--- config.mk ---
export PLATFORM = asap7
export DESIGN_NAME = pipeline_ctrl_flat
export DESIGN_NICKNAME = d
export VERILOG_FILES = /design/src/rtl/pipeline_ctrl_if.sv /design/src/rtl/pipeline_ctrl.sv /design/src/flat_wrapper.sv
export SDC_FILE = /design/constraint.sdc
export NUM_CORES = 1
export LEC_CHECK = 0
export BUFFER_PORTS_ARGS = -buffer_cell BUFx3_ASAP7_75t_R
export CORE_UTILIZATION = 61
export CORNER = BC
export DETAILED_ROUTE_END_ITERATION = 10
export MAX_ROUTING_LAYER = M5
export PLACE_DENSITY = 0.87
export SETUP_SLACK_MARGIN = 5.0
export SYNTH_ARGS = -nofsm -noshare
export SYNTH_HDL_FRONTEND = slang
export SYNTH_SLANG_ARGS = --single-unit
--- constraint.sdc ---
# times in ps, capacitances in fF
create_clock -name clk -period 590 [get_ports clk]
set_input_delay 0 -clock clk [delete_from_list [all_inputs] [get_ports clk]]
set_output_delay 0 -clock clk [all_outputs]
set_load 5 [all_outputs]
--- src/rtl/pipeline_ctrl_if.sv ---
// Hazard inputs from the pipeline and enable/flush/status outputs of pipeline_ctrl.
// The master side is the datapath; the slave side is the controller.
interface pipeline_ctrl_if #(
    parameter int unsigned CNT_W = 32
);
    logic [4:0]       id_rs1;
    logic [4:0]       id_rs2;
    logic             id_uses_rs1;
    logic             id_uses_rs2;
    logic [4:0]       ex_rd;
    logic             ex_mem_read;
    logic             ex_redirect;
    logic             ex_mdu_start;
    logic             mdu_done;
    logic             mem_req;
    logic             mem_ready;

    logic             pc_en_n;
    logic             ifid_en_n;
    logic             idex_en_n;
    logic             exmem_en_n;
    logic             memwb_en_n;
    logic             ifid_flush;
    logic             idex_flush;
    logic             exmem_flush;
    logic [CNT_W-1:0] stall_cycles;
    logic [1:0]       ctrl_state;
    logic             mdu_timeout;

    modport master (
        output id_rs1, id_rs2, id_uses_rs1, id_uses_rs2, ex_rd, ex_mem_read, ex_redirect,
               ex_mdu_start, mdu_done, mem_req, mem_ready,
        input  pc_en_n, ifid_en_n, idex_en_n, exmem_en_n, memwb_en_n, ifid_flush, idex_flush,
               exmem_flush, stall_cycles, ctrl_state, mdu_timeout
    );

    modport slave (
        input  id_rs1, id_rs2, id_uses_rs1, id_uses_rs2, ex_rd, ex_mem_read, ex_redirect,
               ex_mdu_start, mdu_done, mem_req, mem_ready,
        output pc_en_n, ifid_en_n, idex_en_n, exmem_en_n, memwb_en_n, ifid_flush, idex_flush,
               exmem_flush, stall_cycles, ctrl_state, mdu_timeout
    );
endinterface

--- src/rtl/pipeline_ctrl.sv ---
// Stall/flush controller for the five-stage core: load-use, redirect, memory wait and MDU
// wait handling under a fixed priority, plus a saturating stall-cycle counter.
module pipeline_ctrl #(
    parameter int unsigned RESET_HOLD_CYCLES = 4,
    parameter int unsigned MDU_TIMEOUT       = 64,
    parameter int unsigned CNT_W             = 32
) (
    input  logic           clk,
    input  logic           reset_n,
    pipeline_ctrl_if.slave bus
);

    localparam int unsigned TmrW = 10;

    typedef enum logic [1:0] {
        StResetHold = 2'd0,
        StRun       = 2'd1,
        StMemWait   = 2'd2,
        StMduWait   = 2'd3
    } state_e;

    state_e           state_q, state_d;
    logic [TmrW-1:0]  tmr_q, tmr_d;
    logic [CNT_W-1:0] stall_q, stall_d;
    logic             timeout_q, timeout_d;

    logic mem_stall, mdu_stall, load_use, mdu_expired, mdu_release;
    logic act_hold, act_freeze, act_bubble, act_resolve;
    logic pc_en_n, ifid_en_n, idex_en_n, exmem_en_n, memwb_en_n;
    logic ifid_flush, idex_flush, exmem_flush;

    assign mem_stall   = bus.mem_req & ~bus.mem_ready;
    assign mdu_stall   = bus.ex_mdu_start & ~bus.mdu_done;
    assign load_use    = bus.ex_mem_read & (bus.ex_rd != 5'd0) &
                         ((bus.id_uses_rs1 & (bus.id_rs1 == bus.ex_rd)) |
                          (bus.id_uses_rs2 & (bus.id_rs2 == bus.ex_rd)));
    assign mdu_expired = (tmr_q == TmrW'(MDU_TIMEOUT - 1));
    assign mdu_release = bus.mdu_done | mdu_expired;

    always_ff @(posedge clk or negedge reset_n) begin
        if (!reset_n) begin
            state_q   <= StResetHold;
            tmr_q     <= TmrW'(RESET_HOLD_CYCLES - 1);
            stall_q   <= '0;
            timeout_q <= 1'b0;
        end else begin
            state_q   <= state_d;
            tmr_q     <= tmr_d;
            stall_q   <= stall_d;
            timeout_q <= timeout_d;
        end
    end

    always_comb begin
        state_d   = state_q;
        tmr_d     = tmr_q;
        timeout_d = 1'b0;
        unique case (state_q)
            StResetHold: begin
                if (tmr_q == '0) begin
                    state_d = StRun;
                end else begin
                    tmr_d = tmr_q - 1'b1;
                end
            end
            StRun: begin
                if (mem_stall) begin
                    state_d = StMemWait;
                end else if (mdu_stall) begin
                    state_d = StMduWait;
                    tmr_d   = '0;
                end
            end
            StMemWait: begin
                if (bus.mem_ready) begin
                    if (mdu_stall) begin
                        state_d = StMduWait;
                        tmr_d   = '0;
                    end else begin
                        state_d = StRun;
                    end
                end
            end
            StMduWait: begin
                // A memory stall defers release; the timer parks at its limit meanwhile.
                if (mem_stall) begin
                    if (!mdu_expired) begin
                        tmr_d = tmr_q + 1'b1;
                    end
                end else if (mdu_release) begin
                    state_d   = StRun;
                    timeout_d = mdu_expired & ~bus.mdu_done;
                end else begin
                    tmr_d = tmr_q + 1'b1;
                end
            end
            default: state_d = StResetHold;
        endcase
    end

    // Classify the cycle: hold (reset), freeze, MDU bubble, or redirect/load-use resolution.
    always_comb begin
        act_hold    = 1'b0;
        act_freeze  = 1'b0;
        act_bubble  = 1'b0;
        act_resolve = 1'b0;
        unique case (state_q)
            StResetHold: act_hold = 1'b1;
            StRun: begin
                if (mem_stall) begin
                    act_freeze = 1'b1;
                end else if (mdu_stall) begin
                    act_bubble = 1'b1;
                end else begin
                    act_resolve = 1'b1;
                end
            end
            StMemWait: begin
                if (!bus.mem_ready) begin
                    act_freeze = 1'b1;
                end else if (mdu_stall) begin
                    act_bubble = 1'b1;
                end else begin
                    act_resolve = 1'b1;
                end
            end
            StMduWait: begin
                if (mem_stall) begin
                    act_freeze = 1'b1;
                end else if (mdu_release) begin
                    act_resolve = 1'b1;
                end else begin
                    act_bubble = 1'b1;
                end
            end
            default: act_hold = 1'b1;
        endcase
    end

    always_comb begin
        pc_en_n     = 1'b0;
        ifid_en_n   = 1'b0;
        idex_en_n   = 1'b0;
        exmem_en_n  = 1'b0;
        memwb_en_n  = 1'b0;
        ifid_flush  = 1'b0;
        idex_flush  = 1'b0;
        exmem_flush = 1'b0;
        if (act_hold || act_freeze) begin
            pc_en_n    = 1'b1;
            ifid_en_n  = 1'b1;
            idex_en_n  = 1'b1;
            exmem_en_n = 1'b1;
            memwb_en_n = 1'b1;
        end
        if (act_hold) begin
            ifid_flush  = 1'b1;
            idex_flush  = 1'b1;
            exmem_flush = 1'b1;
        end
        if (act_bubble) begin
            pc_en_n     = 1'b1;
            ifid_en_n   = 1'b1;
            idex_en_n   = 1'b1;
            exmem_flush = 1'b1;
        end
        if (act_resolve) begin
            // The ID instruction is wrong-path on a redirect, so its hazard is moot.
            if (bus.ex_redirect) begin
                ifid_flush = 1'b1;
                idex_flush = 1'b1;
            end else if (load_use) begin
                pc_en_n    = 1'b1;
                ifid_en_n  = 1'b1;
                idex_flush = 1'b1;
            end
        end
    end

    always_comb begin
        stall_d = stall_q;
        if ((state_q != StResetHold) && pc_en_n && (stall_q != {CNT_W{1'b1}})) begin
            stall_d = stall_q + 1'b1;
        end
    end

    assign bus.pc_en_n      = pc_en_n;
    assign bus.ifid_en_n    = ifid_en_n;
    assign bus.idex_en_n    = idex_en_n;
    assign bus.exmem_en_n   = exmem_en_n;
    assign bus.memwb_en_n   = memwb_en_n;
    assign bus.ifid_flush   = ifid_flush;
    assign bus.idex_flush   = idex_flush;
    assign bus.exmem_flush  = exmem_flush;
    assign bus.stall_cycles = stall_q;
    assign bus.ctrl_state   = state_q;
    assign bus.mdu_timeout  = timeout_q;

endmodule

--- src/flat_wrapper.sv ---
// flat-port wrapper written by rule: the top's interface ports become plain ports
module pipeline_ctrl_flat 
#(
    parameter int unsigned RESET_HOLD_CYCLES = 4,
    parameter int unsigned MDU_TIMEOUT       = 64,
    parameter int unsigned CNT_W             = 32
)
  (clk, reset_n, bus_id_rs1, bus_id_rs2, bus_id_uses_rs1, bus_id_uses_rs2, bus_ex_rd, bus_ex_mem_read, bus_ex_redirect, bus_ex_mdu_start, bus_mdu_done, bus_mem_req, bus_mem_ready, bus_pc_en_n, bus_ifid_en_n, bus_idex_en_n, bus_exmem_en_n, bus_memwb_en_n, bus_ifid_flush, bus_idex_flush, bus_exmem_flush, bus_stall_cycles, bus_ctrl_state, bus_mdu_timeout);
  pipeline_ctrl_if #(.CNT_W(CNT_W)) bus_i ();
  input  logic clk;
  input  logic reset_n;
  input wire logic [$bits(bus_i.id_rs1)-1:0] bus_id_rs1;
  input wire logic [$bits(bus_i.id_rs2)-1:0] bus_id_rs2;
  input wire logic [$bits(bus_i.id_uses_rs1)-1:0] bus_id_uses_rs1;
  input wire logic [$bits(bus_i.id_uses_rs2)-1:0] bus_id_uses_rs2;
  input wire logic [$bits(bus_i.ex_rd)-1:0] bus_ex_rd;
  input wire logic [$bits(bus_i.ex_mem_read)-1:0] bus_ex_mem_read;
  input wire logic [$bits(bus_i.ex_redirect)-1:0] bus_ex_redirect;
  input wire logic [$bits(bus_i.ex_mdu_start)-1:0] bus_ex_mdu_start;
  input wire logic [$bits(bus_i.mdu_done)-1:0] bus_mdu_done;
  input wire logic [$bits(bus_i.mem_req)-1:0] bus_mem_req;
  input wire logic [$bits(bus_i.mem_ready)-1:0] bus_mem_ready;
  output wire logic [$bits(bus_i.pc_en_n)-1:0] bus_pc_en_n;
  output wire logic [$bits(bus_i.ifid_en_n)-1:0] bus_ifid_en_n;
  output wire logic [$bits(bus_i.idex_en_n)-1:0] bus_idex_en_n;
  output wire logic [$bits(bus_i.exmem_en_n)-1:0] bus_exmem_en_n;
  output wire logic [$bits(bus_i.memwb_en_n)-1:0] bus_memwb_en_n;
  output wire logic [$bits(bus_i.ifid_flush)-1:0] bus_ifid_flush;
  output wire logic [$bits(bus_i.idex_flush)-1:0] bus_idex_flush;
  output wire logic [$bits(bus_i.exmem_flush)-1:0] bus_exmem_flush;
  output wire logic [$bits(bus_i.stall_cycles)-1:0] bus_stall_cycles;
  output wire logic [$bits(bus_i.ctrl_state)-1:0] bus_ctrl_state;
  output wire logic [$bits(bus_i.mdu_timeout)-1:0] bus_mdu_timeout;
  assign bus_i.id_rs1 = bus_id_rs1;
  assign bus_i.id_rs2 = bus_id_rs2;
  assign bus_i.id_uses_rs1 = bus_id_uses_rs1;
  assign bus_i.id_uses_rs2 = bus_id_uses_rs2;
  assign bus_i.ex_rd = bus_ex_rd;
  assign bus_i.ex_mem_read = bus_ex_mem_read;
  assign bus_i.ex_redirect = bus_ex_redirect;
  assign bus_i.ex_mdu_start = bus_ex_mdu_start;
  assign bus_i.mdu_done = bus_mdu_done;
  assign bus_i.mem_req = bus_mem_req;
  assign bus_i.mem_ready = bus_mem_ready;
  assign bus_pc_en_n = bus_i.pc_en_n;
  assign bus_ifid_en_n = bus_i.ifid_en_n;
  assign bus_idex_en_n = bus_i.idex_en_n;
  assign bus_exmem_en_n = bus_i.exmem_en_n;
  assign bus_memwb_en_n = bus_i.memwb_en_n;
  assign bus_ifid_flush = bus_i.ifid_flush;
  assign bus_idex_flush = bus_i.idex_flush;
  assign bus_exmem_flush = bus_i.exmem_flush;
  assign bus_stall_cycles = bus_i.stall_cycles;
  assign bus_ctrl_state = bus_i.ctrl_state;
  assign bus_mdu_timeout = bus_i.mdu_timeout;
  pipeline_ctrl #(.RESET_HOLD_CYCLES(RESET_HOLD_CYCLES), .MDU_TIMEOUT(MDU_TIMEOUT), .CNT_W(CNT_W)) u_core (.clk(clk), .reset_n(reset_n), .bus(bus_i));
endmodule
# Word-level counts from Yosys, hierarchy flattened
# Index checks and enable logic that the tools add are counted.
# W data, S select, Z words.
[totals] mem_bits_rw=0 latchBits=0 romBits=0 register_bits=45 word_cells=91 memories=0
[op_classes] div_mod_pow=0 n_bitwise=11 n_mux=47 shift=0 addsub=3 magnitude_cmp=0 n_reduce_logical=10 multipliers=0 eq_ne=16
[ops] operator="$mux W10" n=7
[ops] operator="$pmux W10 S4" n=1
[ops] operator="$add A32 B1 Y32 const B" n=1
[ops] operator="$ne A32 B32 Y1 const B" n=1
[ops] operator="$mux W1" n=28
[ops] operator="$mux W2" n=7
[ops] operator="$add A10 B1 Y10 const B" n=1
[ops] operator="$eq A10 B6 Y1 const B" n=1
[ops] operator="$eq A5 B5 Y1" n=2
[ops] operator="$logic_not A10 Y1" n=1
[ops] operator="$reduce_and A5 Y1" n=2
[ops] operator="$sub A10 B1 Y10 const B" n=1
[ops] operator="$ne A2 B2 Y1 const B" n=4
[ops] operator="$pmux W2 S4" n=1
[ops] operator="$and A1 B1 Y1" n=7
[ops] operator="$pmux W1 S3" n=2
[ops] operator="$reduce_bool A5 Y1" n=1
[ops] operator="$eq A2 B2 Y1 const B" n=2
[ops] operator="$ne A2 B1 Y1 const B" n=2
[ops] operator="$ne A3 B1 Y1 const B" n=1
[ops] operator="$ne A3 B2 Y1 const B" n=1
[ops] operator="$ne A3 B3 Y1 const B" n=1
[ops] operator="$eq A2 B1 Y1 const B" n=1
[ops] operator="$logic_and A1 B1 Y1" n=2
[ops] operator="other kinds (7)" n=9

# Depth between registers and ports, before layout
# Gate-level depths: netlist of the first run.
[depth] word_depth=12 ltp_mapped=13 mapped_depth_nobuf=10

# Least setup slack after synthesis of the first run
# Ideal clock, no wire load.
[synth_timing] kind="reg2reg" from="reg u_core.state_q[1] (netlist: u_core.bus.ctrl_state[1])" to="reg u_core.tmr_q[8]" arrival_time_ps=293.8 stages_incl_launch_ff=14 setup_slack_ps=280.6 setup_time_ps=15.6 synth_period_minus_slack_ps=309.4 path_buffers=3 path_cell_list="DFFASRHQNx1 -> BUFx6f -> OR2x2 -> INVx2 -> BUFx2 -> BUFx2 -> FAx1 -> INVx1 -> AO21x1 -> AND2x2 -> AO221x1 -> OR3x1 -> AO21x1 -> OAI22x1"
[synth_via] elab_chain_len=3
[synth_rtl] item="from (decl)" line="pipeline_ctrl.sv:22" rtl="state_e state_q, state_d;"
[synth_rtl] item="from (signal assigned)" line="pipeline_ctrl.sv:42" rtl="state_q <= StResetHold;"
[synth_rtl] item="from (signal assigned)" line="pipeline_ctrl.sv:47" rtl="state_q <= state_d;"
[synth_rtl] item="$eq A2 B2 Y1 (tied with other cells)" line="pipeline_ctrl.sv:58" rtl="unique case (state_q)"
[synth_rtl] item="$ne A3 B3 Y1 (no source line) (tied with other cells)"
[synth_rtl] item="$reduce_and A5 Y1 (no source line)"
[synth_rtl] item="to (signal assigned)" line="pipeline_ctrl.sv:43" rtl="tmr_q <= TmrW'(RESET_HOLD_CYCLES - 1);"
[synth_rtl] item="to (signal assigned)" line="pipeline_ctrl.sv:48" rtl="tmr_q <= tmr_d;"
[synth_rtl] item="to (decl)" line="pipeline_ctrl.sv:23" rtl="logic [TmrW-1:0] tmr_q, tmr_d;"
# Parallel ways exist; a longest one is shown, timed or not.
# A chain may end at the register's enable or synchronous reset.

# Final worst setup path of the first run
[layout_timing] from="reg u_core.state_q[1] (netlist: u_core.bus.ctrl_state[1])" to="reg u_core.stall_q[25] (netlist: u_core.bus.stall_cycles[25])"
[layout_via] elab_chain_len=11
[layout_rtl] item="$eq A2 B1 Y1 / $eq A2 B2 Y1 (equally long branches)" line="pipeline_ctrl.sv:107" rtl="unique case (state_q)"
[layout_rtl] item="$reduce_or A2 Y1 (no source line)"
[layout_rtl] item="$pmux W1 S2" line="pipeline_ctrl.sv:107"
[layout_rtl] item="$logic_or A1 B1 Y1" line="pipeline_ctrl.sv:149" rtl="if (act_hold || act_freeze) begin"
[layout_rtl] item="$mux W1" line="pipeline_ctrl.sv:149"
[layout_rtl] item="$mux W1" line="pipeline_ctrl.sv:161" rtl="if (act_bubble) begin"
[layout_rtl] item="$mux W1" line="pipeline_ctrl.sv:172" rtl="end else if (load_use) begin"
[layout_rtl] item="$mux W1" line="pipeline_ctrl.sv:169" rtl="if (bus.ex_redirect) begin"
[layout_rtl] item="$mux W1" line="pipeline_ctrl.sv:167" rtl="if (act_resolve) begin"
[layout_rtl] item="$logic_and A1 B1 Y1 * (2 in a row)" line="pipeline_ctrl.sv:182" rtl="if ((state_q != StResetHold) && pc_en_n && (stall_q != {CNT_W{1'b1}})) begin"
[layout_rtl] item="to (signal assigned)" line="pipeline_ctrl.sv:49" rtl="stall_q <= stall_d;"
[layout_rtl] item="to (decl)" line="pipeline_ctrl.sv:24" rtl="logic [CNT_W-1:0] stall_q, stall_d;"
# Mark *: on every way between the ends. The rest lies on a longest branch, timed or not.

==> summary.txt, run 1 <==
CTS buffer count: 5
Fmax achieved: 2.830 GHz
final hold violation count: 0
CTS Buffer Depth: 2
first-pass GRT wire length: 1512 um
row cnt: 32
sw power: 344.9 uW
fin crit period: 353.4 ps
Register-to-Register Path Depth: 8
Worst Hold Launch: bus_mem_ready
leakage: 34.32 nW
number of H-tree levels: 2
hpwl dp: 690.1 um
FF-to-FF End: u_core.bus.stall_cycles[25]
cell-internal power: 395.6 uW
Placer Congestion: 0.5982
Warnings, synthesis: 1
Pins Over Slew Limit: 0
M2 Resource Use GR: 21.48%
core box area: 75.58 um2
Final Power: 740.6 uW
Die Footprint: 116.9 um2
initial core utilization: 62.65%
Clock Power Share: 9.0%
via/cell ratio: 6.735
post-CTS setup buffer count: 0
Critical Path RT: 619 ps
fin nets: 494
Logic pwr share: 62.5%
CP max stage delay: 74 ps
wire length per cell: 1.679 um
Synth Instances: 360
grt ovf: 0
Remaining DRCs: 0
Clock Skew: 4.415 ps
# fillers: 397
worst path cell trace: OR2x2 > INVx2 > OA21x2 > AND2x2 > AO221x1 > AOI21x1 > AND3x1 > XNOR2x2
CTS root buf: BUFx2
M4 GRT Util: 3.244%
setup TNS: 0 ps
Die H: 10.81 um
sequential element share of the synthesized area: 36.02%
crit path DAT: 382 ps
most frequent cells in the layout: BUFx3 (67), INVx1 (57), DFFASRHQNx1 (45), TIEHIx1 (45), XNOR2x2 (25)
n_diodes: 0
Reg2Reg Setup Slack: 237 ps
Syn Area/Cell: 0.1315 um2
Reg power frac: 28.4%
share of cells above drive strength 1: 37.10%
outcome: finished clean
GRT M3 Usage: 20.92%
Slew @ Worst Pin: 151.9 ps
Hold Path Cell Cnt: 4
drt pass-1 iters: 3
Critical Path End Type: register
vias in the first global route: 3388
WP buf/inv: 1
die width: 10.81 um
IO Port Bufs: 67
delay-heaviest family, CP: compound AO/OA/AOI/OAI gates
Reg2Reg Launch Point: u_core.bus.ctrl_state[1]
final wirelength: 895 um
Setup crit start kind: register
Crit Path Category: register to register
Cell Pwr Density: 13030 mW/mm2
Worst-Skew Late Latency: 42 ps
post-route clock period utilization: 59.90%
peak supply drop: 3.515 mV
grt peak-use layer: M2
final antenna-violating net count: 0
max-cap viol count: 0
worst-path fanout max: 22
1st-iter DRT viols: 124
Slew headroom: 52.53%
TritonCTS clock tree: built
Yosys cell types: 37
worst min path class: primary input to register
clock transition at the registers of the reported paths: 33 ps
RSZ-0062 raised after global routing: false
# IOs: 68
# clock sinks: 45
slowest CP cell: DFFASRHQNx1
multi-input logic area: 26.10 um2
critical path depth: 8
synthesized cell area: 47.36 um2
Sequential Area: 17.06 um2
commonest non-fill, non-tap cell in the layout: BUFx3
total track usage: 13.00%
final setup vio count: 0
largest net degree at the start of global routing: 46
Switching Fraction: 46.58%
register bit count reported by yosys: 45
Layout area overhead: 20.01%
Hold EP: u_core.bus.ctrl_state[0]
via count: 3590
==> state kept, by name, indices dropped and copies added (netlist names) <==
register                 flops
u_core.bus.stall_cycles     32
u_core.tmr_q                10
u_core.bus.ctrl_state        2
u_core.bus.mdu_timeout       1
==> cell families after synthesis <==
kind of cell | count (synthesis) | share of synthesized area [%]
xor+xnor | 33 | 11.42
flops | 45 | 36.02
compound gates | 79 | 17.92
buf+inv | 77 | 8.775
simple gates | 124 | 25.34
other cells | 1 | 0.09236
fa+ha+maj | 1 | 0.4310
==> layer usage <==
layer / wire [um] / up-vias / part of all wire, %
M3: 459 / 242 / 51
M2: 301 / 1943 / 34
M4: 105 / 28 / 12
M5: 28 / 0 / 3.1
M7: 0 / - / 0
M6: 0 / 0 / 0
M1: - / 1377 / -
==> tightest hold or removal path, cell delays in order <==
cell    delay, ps
BUFx2          10
BUFx3          15
OR3x1          21
OA21x2         12
==> synth_stat cells <==
| cell type | number | area share (%) |
|---|---|---|
| NAND2x1 | 18 | 3.3 |
| AND2x4 | 2 | 0.62 |
| OA211x2 | 10 | 2.5 |
| AO22x1 | 1 | 0.28 |
| OR2x2 | 4 | 0.74 |
| AOI22x1 | 1 | 0.31 |
| DFFASRHQNx1 | 45 | 36 |
| AND3x2 | 4 | 0.86 |
| AND5x1 | 2 | 0.49 |
| OR5x1 | 8 | 2.0 |
| XNOR2x2 | 25 | 8.5 |
| INVx1 | 57 | 5.3 |
| AND4x1 | 14 | 3.0 |
| NOR3x2 | 1 | 0.62 |
| BUFx6f | 3 | 0.92 |
| BUFx2 | 14 | 2.2 |
| OR4x2 | 1 | 0.25 |
| OAI21x1 | 7 | 1.7 |
| BUFx3 | 1 | 0.18 |
| AO21x1 | 20 | 3.7 |
| AND3x1 | 10 | 1.8 |
| AOI21x1 | 8 | 2.0 |
| AO221x1 | 2 | 0.62 |
| NOR3x1 | 1 | 0.34 |
| OR5x2 | 1 | 0.28 |
| NOR2x1 | 12 | 2.2 |
| AO32x1 | 1 | 0.25 |
| OA21x2 | 24 | 5.2 |
| OR4x1 | 9 | 1.9 |
| AND2x2 | 16 | 3.0 |
| OAI22x1 | 4 | 1.2 |
| AO21x2 | 1 | 0.22 |
| OR3x1 | 21 | 3.9 |
| FAx1 | 1 | 0.43 |
| INVx2 | 2 | 0.25 |
| TIEHIx1 | 1 | 0.092 |
| XNOR2x1 | 8 | 3.0 |
==> cell type report <==
| cell class | count | share of cell area (%) |
|---|---|---|
| Multi-Input combinational cell | 237 | 45.92 |
| Clock buffer | 6 | 1.052 |
| Tap cell | 64 | 3.284 |
| Inverter | 59 | 4.592 |
| Tie cell | 45 | 3.463 |
| Sequential cell | 45 | 30.02 |
| Timing Repair Buffer | 75 | 11.34 |
| Clock inverter | 2 | 0.3335 |
==> power by group through the flow <==
stage	Combinational, mW	Sequential (mW)	Clock [mW]
floorplan	0.419	0.189	0
global placement	0.454	0.212	0
detailed placement	0.459	0.213	0
CTS	0.462	0.210	0.0683
global route	0.481	0.215	0.0710
finish	0.463	0.210	0.0670
==> timing repair <==
item                      in CTS  in global routing
hold endpoints to repair      48                  0
hold buffers                   8                  0
resized for setup              0                  0
==> through the flow <==
step | hold slack (ps) | cell area, um2 | cells | worst slack, ps | utilization (%)
finish | 2.649 | 56.83 | 533 | 236.6 | 75.19
global route | 2.180 | 56.83 | 533 | 230.3 | 75.19
CTS | 1.448 | 56.83 | 533 | 244.1 | 75.19
detailed placement | 19.02 | 55.46 | 517 | 250.0 | 73.38
global placement | 17.85 | 55.46 | 517 | 255.0 | 73.38
floorplan | -25.79 | 49.28 | 404 | 280.6 | -
==> worst max-delay path by stage <==
stage,endpoint,from,slack (ps)
2_1_floorplan,u_core.tmr_q[8],u_core.bus.ctrl_state[1],281
3_3_place_gp,u_core.bus.stall_cycles[25],u_core.bus.ctrl_state[1],255
3_5_place_dp,u_core.bus.stall_cycles[25],u_core.bus.ctrl_state[1],250
4_1_cts,u_core.bus.stall_cycles[25],u_core.bus.ctrl_state[1],244
5_1_grt,u_core.bus.stall_cycles[25],u_core.bus.ctrl_state[1],230
6_report,u_core.bus.stall_cycles[25],u_core.bus.ctrl_state[1],237
Note: power is estimated with default switching activity, not from simulation.
==> run 2, diff against run 1 <==
--- a/config.mk
+++ b/config.mk
@@ -5,12 +5,13 @@
 export SDC_FILE = /design/constraint.sdc
 export NUM_CORES = 1
 export LEC_CHECK = 0
+export ABC_AREA = 1
 export BUFFER_PORTS_ARGS = -buffer_cell BUFx3_ASAP7_75t_R
-export CORE_UTILIZATION = 61
+export CORE_UTILIZATION = 52
 export CORNER = BC
 export DETAILED_ROUTE_END_ITERATION = 10
 export MAX_ROUTING_LAYER = M5
-export PLACE_DENSITY = 0.87
+export PLACE_DENSITY = 0.79
 export SETUP_SLACK_MARGIN = 5.0
 export SYNTH_ARGS = -nofsm -noshare
 export SYNTH_HDL_FRONTEND = slang
==> constraint.sdc (replaced) <==
# times in ps, capacitances in fF
create_clock -name clk -period 290 [get_ports clk]
set_input_delay 0 -clock clk [delete_from_list [all_inputs] [get_ports clk]]
set_output_delay 0 -clock clk [all_outputs]
set_load 5 [all_outputs]
==> summary.txt, run 2 <==
# fillers: 549 (+38%)
vias in the first global route: 3700 (+9.2%)
grt ovf: 0 (unchanged)
slowest CP cell: DFFASRHQNx1
sequential element share of the synthesized area: 31.77% (-4.3 points)
commonest non-fill, non-tap cell in the layout: BUFx3
CTS buffer count: 5 (unchanged)
WP buf/inv: 1 (unchanged)
Die Footprint: 147.9 um2 (+27%)
outcome: finished clean
largest net degree at the start of global routing: 44 (-4.3%)
leakage: 36.89 nW (+7.5%)
Post-synth top flop: DFFASRHQNx1
final hold violation count: 0 (unchanged)
Fin Hold WS: 2.250 ps (-0.3991 ps)
hpwl dp: 813.2 um (+18%)
asr flop ratio synth: 100.0% (unchanged)
die width: 12.16 um (+12%)
Remaining DRCs: 0 (unchanged)
M3 wire len: 546 um (+19%)
Crit Path Category: register to register
most instantiated cells after synthesis: INVx1 (64), NAND2x1 (56), NOR2x1 (49)
max-cap viol count: 0 (unchanged)
multi-input logic area: 32.06 um2 (+23%)
Yosys cell types: 31 (-16%)
# IOs: 68 (unchanged)
Syn Area/Cell: 0.1300 um2 (-1.2%)
register bit count reported by yosys: 45 (unchanged)
peak supply drop: 7.079 mV (+100%)
fin crit period: 275.6 ps (-77.81 ps)
clock transition at the registers of the reported paths: 31 ps (-2 ps)
wire length per cell: 1.624 um (-3.3%)
routed wl M4: 76 um (-28%)
Warnings, synthesis: 1 (unchanged)
CTS root buf: BUFx2
final wirelength: 1005 um (+12%)
Inst Count DP: 598 (+16%)
via count: 3764 (+4.8%)
row cnt: 37 (+16%)
first-pass GRT wire length: 1697 um (+12%)
Synth top area share: 31.77% (-4.3 points)
Finished Cell Area: 65.10 um2 (+15%)
Sequential Area: 17.06 um2 (unchanged)
RSZ-0062 raised after global routing: false
Clock Skew: 4.563 ps (+0.1473 ps)
delay-heaviest family, CP: simple AND/OR/NAND/NOR gates
Cell Pwr Density: 24930 mW/mm2 (+91%)
Largest register FFs: 32 (unchanged)
Slew @ Worst Pin: 156.1 ps (+4.216 ps)
synthesized cell area: 53.70 um2 (+13%)
CTS Buffer Depth: 2 (unchanged)
area post-placement: 63.22 um2 (+14%)
fin nets: 570 (+15%)
synth top area cells: DFFASRHQNx1 (32%), XOR2x2 (9.9%), NAND2x1 (9.1%)
core box area: 100.9 um2 (+33%)
Critical Path RT: 317 ps (-302 ps)
Worst-Skew Late Latency: 41 ps (about the same)
Setup crit start kind: register
final antenna-violating net count: 0 (unchanged)
Die H: 12.16 um (+12%)
total track usage: 11.18% (-1.8 points)
Fmax achieved: 3.628 GHz (+28%)
most common cell in the netlist: INVx1
drt pass-1 iters: 3 (unchanged)
worst path cell trace: NOR2x1 > NAND2x1 > NOR3x1 > NAND3x1 > NOR3x1 > NOR3x2 > BUFx6f > OAI21x1 > OAI21x1
# clock sinks: 45 (unchanged)
setup TNS: 0 ps (unchanged)
Pins Over Slew Limit: 0 (unchanged)
pre-CTS setup slack: 19.51 ps (-230.5 ps)
Synth Instances: 413 (+15%)
Yosys top cell by area: DFFASRHQNx1
CP max stage delay: 58 ps (-16 ps)
most frequent cells in the layout: BUFx3 (76), INVx1 (64), NAND2x1 (56)
Finished Layout Cells: 619 (+16%)
TritonCTS clock tree: built
top sig layer: M5
initial core utilization: 53.23% (-9.4 points)
wire length on M2: 336 um (+12%)
IO Port Bufs: 67 (unchanged)
post-route clock period utilization: 95.04% (+35 points)
Placer Congestion: 0.5653 (-5.5%)
1st-iter DRT viols: 69 (-44%)
Critical Path End Type: register
number of H-tree levels: 2 (unchanged)
final setup vio count: 0 (unchanged)
worst-path fanout max: 13 (-41%)
n_diodes: 0 (unchanged)
crit path DAT: 302 ps (-80 ps)
Layout area overhead: 21.23%
Slew headroom: 51.21% (-1.3 points)
Final Worst Setup Slack: 14.40 ps (-222.2 ps)
via/cell ratio: 6.081 (-9.7%)
worst min path class: primary input to register
share of cells above drive strength 1: 30.64% (-6.5 points)
[run 2: cell count changes after synthesis, moves of 13 or more]
cell and change:
OAI21x1 +29, XOR2x2 +33, OR3x1 -21, AOI21x1 +13, NAND2x1 +38, OA21x2 -19
AND3x1 +15, XNOR2x2 -21, NOR2x1 +37
[run 2: worst paths after layout]
check | from | end | slack, ps | cells after the start
worst max-delay path | u_core.bus.stall_cycles[1] | u_core.bus.stall_cycles[27] | 14 | 9
worst min-delay path | bus_ex_mdu_start | u_core.bus.ctrl_state[1] | 2 | 5
worst max register to register | u_core.bus.stall_cycles[1] | u_core.bus.stall_cycles[27] | 14 | 9
worst min register to register | u_core.bus.stall_cycles[18] | u_core.bus.stall_cycles[18] | 38 | 1
max in group asynchronous | reset_n | u_core.bus.ctrl_state[1] | 213 | 6
min in group asynchronous | reset_n | u_core.tmr_q[0] | 10 | 6
[run 2: worst min-delay path, cell delays in order]
cell     delay (ps)
BUFx2            10
BUFx3            11
AND2x2           17
AOI21x1          11
OAI21x1           7
[run 2: cell families (layout without fill, tap and decap cells)]
group                    count (synthesis)  after routing  synth area share [%]
other                                    1             45               0.08146
AO/OA/AOI/OAI                           76             76                 15.97
flip-flops                              45             45                 31.77
buffers and inverters                   79            167                 8.444
XOR/XNOR                                37             37                 11.05
adder cells (fa/ha/maj)                  1              1                0.3801
AND/OR/NAND/NOR                        174            174                 32.31
[run 2: area by class of cell]
class                      instances  share of cell area (%)
clock buffer                       8                   1.389
inverter                          70                   4.927
multi-input combinational        288                   49.25
sequential                        45                   26.20
tap                               74                   3.315
tie                               45                   3.024
timing repair buffer              89                   11.89
[run 2: where the power goes]
part           internal (mW)  switching (mW)
registers              0.255          0.0679
clock network         0.0745          0.0751
logic                  0.501           0.650
[run 2: routing by layer]
metal | track usage (%) | up-vias
M1 | - | 1511
M2 | 17.69 | 2014
M3 | 19.51 | 183
M4 | 1.881 | 56
M5 | 2.307 | 0
M6 | - | 0
M7 | - | -
[run 2: metrics by stage]
| stage | total power, mW | util, % |
|---|---|---|
| after floorplan | 1.336 | - |
| after global placement | 1.458 | 62.67 |
| after detailed placement | 1.472 | 62.67 |
| after CTS | 1.623 | 64.36 |
| after global routing | 1.684 | 64.53 |
| final | 1.623 | 64.53 |
[run 2: what timing repair did]
action	in CTS	in global routing
endpoints found under the setup margin	0	8
hold buffers	11	0
setup buffers	0	2
hold endpoints to repair	48	0
resized for setup	0	0
==> run 3, diff against run 2 <==
--- a/config.mk
+++ b/config.mk
@@ -6,13 +6,14 @@
 export NUM_CORES = 1
 export LEC_CHECK = 0
 export ABC_AREA = 1
-export BUFFER_PORTS_ARGS = -buffer_cell BUFx3_ASAP7_75t_R
+export BUFFER_PORTS_ARGS = -buffer_cell BUFx2_ASAP7_75t_R
 export CORE_UTILIZATION = 52
 export CORNER = BC
 export DETAILED_ROUTE_END_ITERATION = 10
 export MAX_ROUTING_LAYER = M5
 export PLACE_DENSITY = 0.79
 export SETUP_SLACK_MARGIN = 5.0
+export SLEW_MARGIN = 10
 export SYNTH_ARGS = -nofsm -noshare
 export SYNTH_HDL_FRONTEND = slang
 export SYNTH_SLANG_ARGS = --single-unit
==> summary.txt, run 3 (same netlist as run 2, synthesis figures left out) <==
Slew headroom: 64.94% (+14 points)
Critical Path End Type: register
Die Footprint: 147.9 um2 (unchanged)
Critical Path RT: 317 ps (about the same)
vias in the first global route: 3728 (+0.76%)
delay-heaviest family, CP: simple AND/OR/NAND/NOR gates
leakage: 34.75 nW (-5.8%)
CTS buffer count: 5 (unchanged)
pre-CTS setup slack: 22.95 ps (+3.437 ps)
clock transition at the registers of the reported paths: 30 ps (about the same)
worst-path fanout max: 12 (-1)
n_diodes: 0 (unchanged)
die width: 12.16 um (unchanged)
fin crit period: 268.9 ps (-6.737 ps)
post-route clock period utilization: 92.71% (-2.3 points)
row cnt: 37 (unchanged)
final hold violation count: 0 (unchanged)
drt pass-1 iters: 3 (unchanged)
Placer Congestion: 0.5874 (+3.9%)
outcome: finished clean
1st-iter DRT viols: 41 (-41%)
Slew @ Worst Pin: 112.2 ps (-43.91 ps)
crit path DAT: 296 ps (-6 ps)
via count: 3812 (+1.3%)
worst min path class: primary input to register
wire length per cell: 1.599 um (-1.5%)
wire length on M2: 351 um (+4.5%)
total track usage: 10.98% (-0.21 points)
most frequent cells in the layout: BUFx2 (82), INVx1 (64), NAND2x1 (56)
CTS root buf: BUFx2
setup TNS: 0 ps (unchanged)
final setup vio count: 0 (unchanged)
M3 wire len: 519 um (-4.9%)
final antenna-violating net count: 0 (unchanged)
share of cells above drive strength 1: 30.51% (-0.13 points)
Clock Skew: 5.441 ps (+0.8782 ps)
grt ovf: 0 (unchanged)
first-pass GRT wire length: 1668 um (-1.7%)
# clock sinks: 45 (unchanged)
hpwl dp: 793.4 um (-2.4%)
Post-Route Utilization: 63.29% (-1.2 points)
Remaining DRCs: 0 (unchanged)
peak supply drop: 7.503 mV (+6.0%)
IO Port Bufs: 67 (unchanged)
Layout area overhead: 18.90%
routed wl M4: 68 um (-11%)
CP max stage delay: 60 ps (+2 ps)
CTS Buffer Depth: 2 (unchanged)
final wirelength: 988 um (-1.7%)
Cell Pwr Density: 24760 mW/mm2 (-0.69%)
slowest CP cell: DFFASRHQNx1
Die H: 12.16 um (unchanged)
Largest register FFs: 32 (unchanged)
RSZ-0062 raised after global routing: false
number of H-tree levels: 2 (unchanged)
Final Power: 1.581 mW (-2.6%)
via/cell ratio: 6.168 (+1.4%)
Fmax achieved: 3.719 GHz (+2.5%)
Setup crit start kind: register
# IOs: 68 (unchanged)
Final Worst Setup Slack: 21.13 ps (+6.737 ps)
max-cap viol count: 0 (unchanged)
initial core utilization: 53.23% (unchanged)
Worst-Skew Late Latency: 42 ps (about the same)
Crit Path Category: register to register
top sig layer: M5
fin nets: 570 (unchanged)
commonest non-fill, non-tap cell in the layout: BUFx2
core box area: 100.9 um2 (unchanged)
TritonCTS clock tree: built
worst path cell trace: INVx1 > NAND3x1 > OAI21x1 > AOI21x1 > OAI21x1 > NOR2x2 > NAND2x1 > BUFx3 > NOR2x1 > NOR2x1
Pins Over Slew Limit: 0 (unchanged)
WP buf/inv: 2 (+1)
largest net degree at the start of global routing: 30 (-32%)
## run 3: cell types whose count changed in the layout (fill, tap and decap cells not counted), sizes merged
cell,delta
INV,+1
BUF,-2
## run 3: area by class of cell
type / instances / area [um2]
Fill cell: 548 / 37.03
Clock inverter: 1 / 0.07290
Timing Repair Buffer: 89 / 6.721
Tie cell: 45 / 1.968
Clock buffer: 6 / 0.5978
Multi-Input combinational cell: 288 / 32.06
Inverter: 70 / 3.208
Tap cell: 74 / 2.158
Sequential cell: 45 / 17.06
## run 3: final timing paths
check | cells past startpoint | endpoint | from | slack (ps)
min in group asynchronous | 4 | u_core.bus.stall_cycles[26] | reset_n | 6
min reg2reg | 1 | u_core.bus.stall_cycles[18] | u_core.bus.stall_cycles[18] | 39
max reg2reg | 10 | u_core.bus.stall_cycles[24] | u_core.tmr_q[0] | 21
max in group asynchronous | 5 | u_core.bus.stall_cycles[23] | reset_n | 223
min | 5 | u_core.bus.ctrl_state[0] | bus_mem_req | 1
max | 10 | u_core.bus.stall_cycles[24] | u_core.tmr_q[0] | 21
## run 3: worst register-to-register path, stage delays in order (launching register included)
cell and delay [ps]:
DFFASRHQNx1 60, INVx1 26, NAND3x1 14, OAI21x1 19, AOI21x1 18, OAI21x1 29, NOR2x2 22, NAND2x1 15
BUFx3 28, NOR2x1 16, NOR2x1 9
## run 3: metal layers
| metal | global-route usage (%) | vias to the layer above |
|---|---|---|
| M7 | - | - |
| M6 | - | 0 |
| M5 | 2.613 | 0 |
| M4 | 1.505 | 58 |
| M3 | 18.36 | 188 |
| M2 | 18.31 | 2057 |
| M1 | - | 1509 |
## run 3: where the power goes
part | total (mW) | switching [mW] | internal [mW]
Combinational | 1.13 | 0.654 | 0.479
Sequential | 0.320 | 0.0654 | 0.255
Clock | 0.127 | 0.0785 | 0.0489
## run 3: per-stage QoR
step / hold WS [ps] / area [um2] / std cells
final: 1.369 / 63.85 / 618
after global routing: 0.7103 / 63.85 / 618
after CTS: 0.5200 / 63.69 / 616
after detailed placement: 21.63 / 62.36 / 600
after global placement: 21.49 / 62.36 / 600
after floorplan: -25.79 / 55.62 / 457
## run 3: timing repair
item                                    CTS  global route
hold buffers                              9             1
endpoints found under the setup margin    0             1
hold endpoints to repair                 46             1
gates resized for setup                   0             0
setup buffers                             0             1
